`config.mk`:
```
export PLATFORM = asap7
export DESIGN_NAME = mips_multicycle_flat
export DESIGN_NICKNAME = d
export VERILOG_FILES = /design/src/rtl/mips_multicycle_if.sv /design/src/rtl/mips_multicycle.sv /design/src/flat_wrapper.sv
export SDC_FILE = /design/constraint.sdc
export NUM_CORES = 2
export LEC_CHECK = 0
export ABC_AREA = 1
export BUFFER_PORTS_ARGS = -buffer_cell BUFx2_ASAP7_75t_R
export CORE_UTILIZATION = 52
export CORNER = TC
export DETAILED_ROUTE_END_ITERATION = 12
export PLACE_DENSITY = 0.82
export SYNTH_ARGS = -nofsm -noshare
export SYNTH_HDL_FRONTEND = slang
export SYNTH_SLANG_ARGS = --single-unit
```
`constraint.sdc`:
```
# times in ps, capacitances in fF
create_clock -name clk -period 450 [get_ports clk]
set_input_delay 45 -clock clk [delete_from_list [all_inputs] [get_ports clk]]
set_output_delay 45 -clock clk [all_outputs]
set_load 2 [all_outputs]
```
`src/rtl/mips_multicycle_if.sv`:
```
// Unified instruction/data memory port with a ready handshake.
// The core is the master; it holds a request until the cycle that has mem_ready=1.
interface mips_multicycle_if;
  logic        mem_req;
  logic        mem_wr;
  logic [31:0] mem_addr;
  logic [31:0] mem_writedata;
  logic [31:0] mem_readdata;
  logic        mem_ready;

  modport master (
    output mem_req, mem_wr, mem_addr, mem_writedata,
    input  mem_readdata, mem_ready
  );

  modport slave (
    input  mem_req, mem_wr, mem_addr, mem_writedata,
    output mem_readdata, mem_ready
  );
endinterface

```
`src/rtl/mips_multicycle.sv`:
```
// Multicycle MIPS subset core (add/sub/and/or/slt/addi/lw/sw/beq/j).
// One shared memory port with wait states; unknown encodings halt in TRAP until reset.
module mips_multicycle #(
  parameter logic [31:0] RESET_PC  = 32'h0000_0000,
  parameter bit          REG_CLEAR = 1'b1
) (
  input  logic              clk,
  input  logic              reset,
  mips_multicycle_if.master mem,
  output logic [31:0]       pc,
  output logic              retire,
  output logic              halted
);
  localparam logic [5:0] OP_RTYPE = 6'h00, OP_J  = 6'h02, OP_BEQ = 6'h04;
  localparam logic [5:0] OP_ADDI  = 6'h08, OP_LW = 6'h23, OP_SW  = 6'h2B;
  localparam logic [5:0] F_ADD = 6'h20, F_SUB = 6'h22, F_AND = 6'h24;
  localparam logic [5:0] F_OR  = 6'h25, F_SLT = 6'h2A;

  typedef enum logic [2:0] {FETCH, DECODE, EXEC, MEM, WB, TRAP} state_t;

  state_t      state_q, state_d;
  logic [31:0] pc_q, pc_d, npc_q, npc_d, ir_q, ir_d;
  logic [31:0] a_q, a_d, b_q, b_d, alu_q, alu_d, mdr_q, mdr_d;
  logic        active_q;
  logic [31:0] rf_q [32];

  logic [5:0]  op, funct;
  logic [4:0]  rs, rt, rd, rf_waddr;
  logic [31:0] imm_sext, rs_val, rt_val, alu_r, rf_wdata;
  logic        legal, rf_we;

  assign op       = ir_q[31:26];
  assign rs       = ir_q[25:21];
  assign rt       = ir_q[20:16];
  assign rd       = ir_q[15:11];
  assign funct    = ir_q[5:0];
  assign imm_sext = {{16{ir_q[15]}}, ir_q[15:0]};
  assign rs_val   = (rs == 5'd0) ? 32'd0 : rf_q[rs];
  assign rt_val   = (rt == 5'd0) ? 32'd0 : rf_q[rt];
  assign legal    = ((op == OP_RTYPE) && (funct inside {F_ADD, F_SUB, F_AND, F_OR, F_SLT}))
                 || (op inside {OP_J, OP_BEQ, OP_ADDI, OP_LW, OP_SW});

  always_comb begin
    case (funct)
      F_ADD:   alu_r = a_q + b_q;
      F_SUB:   alu_r = a_q - b_q;
      F_AND:   alu_r = a_q & b_q;
      F_OR:    alu_r = a_q | b_q;
      F_SLT:   alu_r = ($signed(a_q) < $signed(b_q)) ? 32'd1 : 32'd0;
      default: alu_r = 32'd0;
    endcase
  end

  // Bus outputs decode registered state only; active_q keeps the port quiet
  // for the first cycle after reset so a reset mid-access drops mem_req at once.
  assign mem.mem_req       = active_q && ((state_q == FETCH) || (state_q == MEM));
  assign mem.mem_wr        = (state_q == MEM) && (op == OP_SW);
  assign mem.mem_addr      = (state_q == MEM) ? alu_q : pc_q;
  assign mem.mem_writedata = b_q;
  assign pc                = pc_q;
  assign halted            = (state_q == TRAP);

  always_comb begin
    state_d  = state_q;
    pc_d     = pc_q;
    npc_d    = npc_q;
    ir_d     = ir_q;
    a_d      = a_q;
    b_d      = b_q;
    alu_d    = alu_q;
    mdr_d    = mdr_q;
    retire   = 1'b0;
    rf_we    = 1'b0;
    rf_waddr = (op == OP_RTYPE) ? rd : rt;
    rf_wdata = (op == OP_LW) ? mdr_q : alu_q;
    case (state_q)
      FETCH: begin
        if (active_q && mem.mem_ready) begin
          ir_d    = mem.mem_readdata;
          npc_d   = pc_q + 32'd4;
          state_d = DECODE;
        end
      end
      DECODE: begin
        a_d     = rs_val;
        b_d     = rt_val;
        alu_d   = npc_q + {imm_sext[29:0], 2'b00};
        state_d = legal ? EXEC : TRAP;
      end
      EXEC: begin
        case (op)
          OP_RTYPE: begin alu_d = alu_r;          state_d = WB;  end
          OP_ADDI:  begin alu_d = a_q + imm_sext; state_d = WB;  end
          OP_LW,
          OP_SW:    begin alu_d = a_q + imm_sext; state_d = MEM; end
          OP_BEQ: begin
            pc_d    = (a_q == b_q) ? alu_q : npc_q;
            retire  = 1'b1;
            state_d = FETCH;
          end
          OP_J: begin
            pc_d    = {npc_q[31:28], ir_q[25:0], 2'b00};
            retire  = 1'b1;
            state_d = FETCH;
          end
          default: state_d = TRAP;
        endcase
      end
      MEM: begin
        if (mem.mem_ready) begin
          if (op == OP_SW) begin
            pc_d    = npc_q;
            retire  = 1'b1;
            state_d = FETCH;
          end else begin
            mdr_d   = mem.mem_readdata;
            state_d = WB;
          end
        end
      end
      WB: begin
        rf_we   = (rf_waddr != 5'd0);
        pc_d    = npc_q;
        retire  = 1'b1;
        state_d = FETCH;
      end
      TRAP:    state_d = TRAP;
      default: state_d = TRAP;
    endcase
  end

  always_ff @(posedge clk) begin
    if (reset) begin
      state_q  <= FETCH;
      pc_q     <= RESET_PC;
      npc_q    <= RESET_PC;
      ir_q     <= '0;
      a_q      <= '0;
      b_q      <= '0;
      alu_q    <= '0;
      mdr_q    <= '0;
      active_q <= 1'b0;
    end else begin
      state_q  <= state_d;
      pc_q     <= pc_d;
      npc_q    <= npc_d;
      ir_q     <= ir_d;
      a_q      <= a_d;
      b_q      <= b_d;
      alu_q    <= alu_d;
      mdr_q    <= mdr_d;
      active_q <= 1'b1;
    end
  end

  for (genvar gi = 0; gi < 32; gi++) begin : g_rf
    always_ff @(posedge clk) begin
      if (reset) begin
        if (REG_CLEAR) rf_q[gi] <= '0;
      end else if (rf_we && (rf_waddr == 5'(gi))) begin
        rf_q[gi] <= rf_wdata;
      end
    end
  end
endmodule

```
`src/flat_wrapper.sv`:
```
// flat-port wrapper written by rule: the top's interface ports become plain ports
module mips_multicycle_flat 
#(
  parameter logic [31:0] RESET_PC  = 32'h0000_0000,
  parameter bit          REG_CLEAR = 1'b1
)
  (clk, reset, pc, retire, halted, mem_mem_req, mem_mem_wr, mem_mem_addr, mem_mem_writedata, mem_mem_readdata, mem_mem_ready);
  mips_multicycle_if mem_i ();
  input  logic clk;
  input  logic reset;
  output logic [31:0] pc;
  output logic retire;
  output logic halted;
  output wire logic [$bits(mem_i.mem_req)-1:0] mem_mem_req;
  output wire logic [$bits(mem_i.mem_wr)-1:0] mem_mem_wr;
  output wire logic [$bits(mem_i.mem_addr)-1:0] mem_mem_addr;
  output wire logic [$bits(mem_i.mem_writedata)-1:0] mem_mem_writedata;
  input wire logic [$bits(mem_i.mem_readdata)-1:0] mem_mem_readdata;
  input wire logic [$bits(mem_i.mem_ready)-1:0] mem_mem_ready;
  assign mem_mem_req = mem_i.mem_req;
  assign mem_mem_wr = mem_i.mem_wr;
  assign mem_mem_addr = mem_i.mem_addr;
  assign mem_mem_writedata = mem_i.mem_writedata;
  assign mem_i.mem_readdata = mem_mem_readdata;
  assign mem_i.mem_ready = mem_mem_ready;
  mips_multicycle #(.RESET_PC(RESET_PC), .REG_CLEAR(REG_CLEAR)) u_core (.clk(clk), .reset(reset), .mem(mem_i), .pc(pc), .retire(retire), .halted(halted));
endmodule
```
Word-level counts from Yosys, hierarchy flattened
Memories as Yosys holds them, arrays and structs flattened. A register that Yosys moved wholly into a read port is not among the register bits.
Cells that the tools add are included.
- flip-flop bits (word level): 228
- RAM bits: 1024
- input bits: 35
- output and inout port bits: 100
- word-level logic and storage cells: 320
- memories kept: 1
- memories (name ; words ; width ; read ports ; clocked after Yosys merged registers in ; write ports ; line ; RTL):
    u_core.rf_q ; 32 ; 32 ; 2 ; 2 ; 32 ; mips_multicycle.sv:25 ; logic [31:0] rf_q [32];
- add/subtract/negate cells: 5
- order comparisons: 1
- equal/unequal tests: 52
- muxes and demuxes: 160
- bitwise operators: 35
- reductions and logical operators: 57
- operators with widths (kind ; number):
    2-to-1 mux 32 bit ; 39
    one-hot mux 32 bit (2 select lines) ; 3
    one-hot mux 32 bit (5 select lines) ; 1
    2-to-1 mux 1 bit ; 104
    adder 32 bit ; 3
    one-hot mux 32 bit (3 select lines) ; 1
    equality test 5 bit (second input constant) ; 16
    equality test 6 bit (second input constant) ; 7
    equality test 5 x 4 -> 1 bit (second input constant) ; 8
    logical AND 1 bit ; 36
    adder 32 x 3 -> 32 bit (second input constant) ; 1
    bitwise AND 32 bit ; 1
    equality test 32 bit ; 1
    less-than comparator 32 bit ; 1
    OR 1 bit ; 32
    OR 32 bit ; 1
    subtractor 32 bit ; 1
    2-to-1 mux 5 bit ; 5
    equality test 5 x 3 -> 1 bit (second input constant) ; 4
    zero test 5 bit ; 3
    one-hot mux 3 bit (5 select lines) ; 1
    nonzero test 5 bit ; 3
    2-to-1 mux 3 bit ; 4
    equality test 5 x 2 -> 1 bit (second input constant) ; 2
    other kinds (24) ; 32

Longest topological paths before layout
- word-level depth: 9
- gate-level depth with buffers: 17
- depth with buffers taken out: 16

Worst setup path before layout
Ideal clock, no wire load.
- kind: register -> register
- start: register u_core.a_q[16]
- end: register u_core.alu_q[0]
- setup time: 20.9 ps
- arrival: 414.2 ps
- path slack: 14.8 ps
- cell stages (with the launch flop): 17
- buffers on the path: 1
- period minus slack after synthesis: 435.2 ps
- cells stage by stage: DFFHQNx1 BUFx3 XNOR2x2 NAND2x1 INVx1 NAND2x1 INVx1 AOI21x1 OAI21x1 NOR2x1 OA21x2 OA21x2 FAx1 OR5x1 AND4x1 AO21x1 AOI221x1
- cells in the longest elaborated chain, start to end: 5
- ends and longest elaborated chain (element ; line ; RTL):
    start, declared ; mips_multicycle.sv:23 ; logic [31:0] a_q, a_d, b_q, b_d, alu_q, alu_d, mdr_q, mdr_d;
    start signal, assigned ; mips_multicycle.sv:138 ; a_q <= '0;
    start signal, assigned ; mips_multicycle.sv:148 ; a_q <= a_d;
    less-than comparator 32 bit ; mips_multicycle.sv:49 ; F_SLT: alu_r = ($signed(a_q) < $signed(b_q)) ? 32'd1 : 32'd0;
    2-to-1 mux 1 bit ; mips_multicycle.sv:49 ;
    one-hot mux 32 bit (5 select lines) ; mips_multicycle.sv:44 ; case (funct)
    one-hot mux 32 bit (2 select lines) ; mips_multicycle.sv:91 ; case (op)
    one-hot mux 32 bit (2 select lines) ; mips_multicycle.sv:76 ; case (state_q)
    end signal, assigned ; mips_multicycle.sv:150 ; alu_q <= alu_d;
    end, declared ; mips_multicycle.sv:23 ;
Every way passes these cells.
A chain may end at the register's enable or synchronous reset.

==> impl_metrics.py <==
metrics = {
    "synthesis": {
        "synth_adder_area_share_pct": 0.136,
        "synth_nets": 9886,
        "ys_ff_latch": 1230,
        "async_reset_ff_share_pct": 0,
        "netlist_area_sq_um": 1140,
        "syn_avg_cell_area_sq_um": 0.115,
        "synth_comb_area_leader": "compound AO/OA/AOI/OAI gates",
        "yosysWarnings": 1,
        "postSynthCellCount": 9846,
        "synth_xor_xnor_area_share_pct": 2.71,
        "synthFlopType": "DFFHQNx1",
        "synth_cell_type_count": 41,
        "synth_compound_area_share_pct": 37.4,
        "seq_area_frac_synth_pct": 31.5,
        "synth-simple-area-share_pct": 16.2,
    },
    "worst_setup_path": {
        "cp_slowest_stage_delay_ps": 96,
        "start_kind": "register",
        "crit_path_end_kind": "register",
        "crit_slowest_cell": "DFFHQNx3",
        "crit_chain": "BUFx3 > BUFx24 > AND2x2 > AO22x1 > OR3x1 > AOI21x1 > OA21x2 > OA21x2 > OA21x2",
        "reg2reg_depth": 9,
        "path_common_cell": "OA21x2",
        "critPathKind": "register to register",
        "cp_max_fo": 87,
        "critPathArrivalTime_ps": 552,
        "cp.required_ps": 531,
    },
    "finish": {
        "final_area_sq_um": 1180,
        "multi_input_area_sq_um": 643,
        "final_layout_size_suffix_gt1_share_pct": 25.9,
        "nets": 9656,
        "fin_util_pct": 54.5,
        "fillCellCount": 9993,
        "ff_latch_area_sq_um": 359,
        "num_antenna_cells": 0,
        "area_growth_pct": 3.92,
        "final_cell_mix": "AO21x1, INVx1, DFFHQNx1",
        "final_common_cell": "AO21x1",
    },
    "clock_tree": {
        "clock_path_buffers": 3,
        "cts_sinks": 1230,
        "numCtsBuffers": 68,
        "path_clk_slew_ps": 17,
        "htreeDepth": 3,
        "cts_tree": "done",
        "clkLatencyLatePin_ps": 101,
        "cts.root.buffer_cell": "BUFx16f",
    },
    "power": {
        "ir_worst_vdd_mv": 5.04,
        "power_density_nw_per_um2": 7810,
        "leakagePower_uw": 1.19,
    },
    "timing": {
        "setup_violations": 142,
        "maxSlewViolCount": 0,
        "worst_slack_ps": -21.0,
        "clock.fmax_mhz": 2120,
        "fin_crit_sh_pct": 105,
        "fin_hold_ws_ps": 10.8,
        "finalHoldViolCount": 0,
        "min_period_ps": 471,
        "worst_pin_slew_ps": 293,
        "setup_tns_ps": -805,
        "max_slew_margin_pct": 8.29,
        "rsz0062_at_grt": "true",
        "skew_ps": 12.8,
    },
    "detailed_routing": {
        "avgRoutedWirePerCell_um": 3.71,
        "wl_m2_um": 9380,
        "finalWirelength_um": 37500,
        "routed-via-count": 98420,
        "first_pass_iters": 6,
        "drtAntennaViolNets": 0,
        "dr_wl_m4_um": 8070,
        "wl_m3_um": 17400,
        "drt_iter0_drc": 2631,
        "drc": 0,
        "routed_via_density": 9.75,
    },
    "floorplan": {
        "die_w_um": 48.8,
        "fp-row-count": 172,
        "die-height_um": 48.8,
        "io_pins": 135,
        "start_util_pct": 52.4,
        "die_area_sq_um": 2380,
        "coreArea_sq_um": 2170,
    },
    "grt": {
        "grt.total_usage_pct": 17.9,
        "overflow": 0,
        "grt_pass1_vias": 84559,
        "grt_pass1_wl_um": 52300,
        "grt_max_degree": 190,
    },
    "run_status": {
        "violations": "setup timing",
        "status": "complete, but fails checks",
    },
    "hold_path": {
        "holdPathStages": 4,
        "hp-class": "input port to register",
    },
    "placed_design": {
        "io_buffers": 134,
        "post_dp_cell_area_sq_um": 1130,
        "place_congestion": 0.694,
        "hpwlAfterDp_um": 24700,
    },
    "job": {
        "drv_cap": 0,
    },
}
[synth_stat cells (57+ instances only)]
master,n,area (sq um)
BUFx2,924,67.4
INVx1,1377,60.2
OAI21x1,239,27.9
OR3x1,434,38.0
AOI21x1,398,46.4
OA21x2,596,60.8
AND2x2,299,26.2
DFFHQNx1,1230,359
XOR2x2,137,22.0
OA211x2,236,27.5
AO22x2,278,40.5
NAND2x1,618,54.1
AND4x1,177,18.1
AND3x1,84,7.35
NOR2x1,364,31.8
AO22x1,57,7.48
AO21x1,1394,122
AO32x1,752,87.7
[registers in the layout (all words and copies together), names as in the netlist, named ones only]
register / cells
u_core.ir_q: 32
u_core.rf_q: 992
u_core.state_q: 3
u_core.npc_q: 32
u_core.pc: 32
u_core.alu_q: 32
u_core.mdr_q: 32
u_core.a_q: 32
u_core.active_q: 1
u_core.mem.mem_writedata: 32
[report_power, final]
part / internal, uW / switching (uW) / total, uW
Combinational: 1200 / 1700 / 2900
Sequential: 3320 / 84.7 / 3410
Clock: 1720 / 1200 / 2920
[worst max-delay path, delay by kind of cell, from the launching register on]
family                 cells  cell delay (ps)
AOI/OAI and AO/OA          5              131
DFF                        1               96
and+or+nand+nor            2               89
buffers and inverters      2               63
[cells by family (layout without fill, tap and decap cells)]
| logic type | Yosys count | after routing |
|---|---|---|
| XOR/XNOR | 192 | 192 |
| adder cells (fa/ha/maj) | 9 | 9 |
| AND/OR/NAND/NOR | 2049 | 2049 |
| AO/OA/AOI/OAI | 3980 | 3980 |
| buffers and inverters | 2386 | 2202 |
| flip-flops | 1230 | 1230 |
[final cells by class]
type / instances / share of cell area (%)
Clock buffer: 102 / 2.92
Clock inverter: 14 / 0.172
Timing Repair Buffer: 695 / 5.84
Inverter: 1391 / 5.20
Multi-Input combinational cell: 6230 / 54.4
Sequential cell: 1230 / 30.4
Tap cell: 431 / 1.06
[worst paths after layout]
path	start	end	slack (ps)
max	register	u_core.mem.mem_writedata[1]	-21
min	mem_mem_readdata[20]	register	11
max reg2reg	register	u_core.mem.mem_writedata[1]	-21
min reg2reg	u_core.npc_q[1]	u_core.npc_q[1]	62
[per-layer routing]
| layer | up-vias | global-route usage, % | share of wire [%] |
|---|---|---|---|
| M1 | 33758 | - | - |
| M2 | 51228 | 36.0 | 25 |
| M3 | 11684 | 35.8 | 46 |
| M4 | 1646 | 9.10 | 22 |
| M5 | 93 | 6.68 | 6.3 |
| M6 | 11 | 0.436 | 0.44 |
| M7 | - | 0.327 | 0.21 |
[metrics by stage]
stage / worst slack [ps] / power [uW] / cells
finish: -21.0 / 9230 / 10093
global route: -6.85 / 9320 / 10093
CTS: 3.51 / 9090 / 10048
detailed placement: -12.1 / 6280 / 9832
global placement: -4.97 / 6260 / 9832
floorplan: 14.8 / 5800 / 9846
[timing repair]
item | 4_1_cts | 5_1_grt
setup buffers | 6 | 45
hold endpoints to repair | 80 | 0
endpoints found under the setup margin | 31 | 399
hold buffers | 94 | 0
pin swaps | 1 | 34
gates resized for setup | 13 | 19
Note: power is estimated with default switching activity, not from simulation.
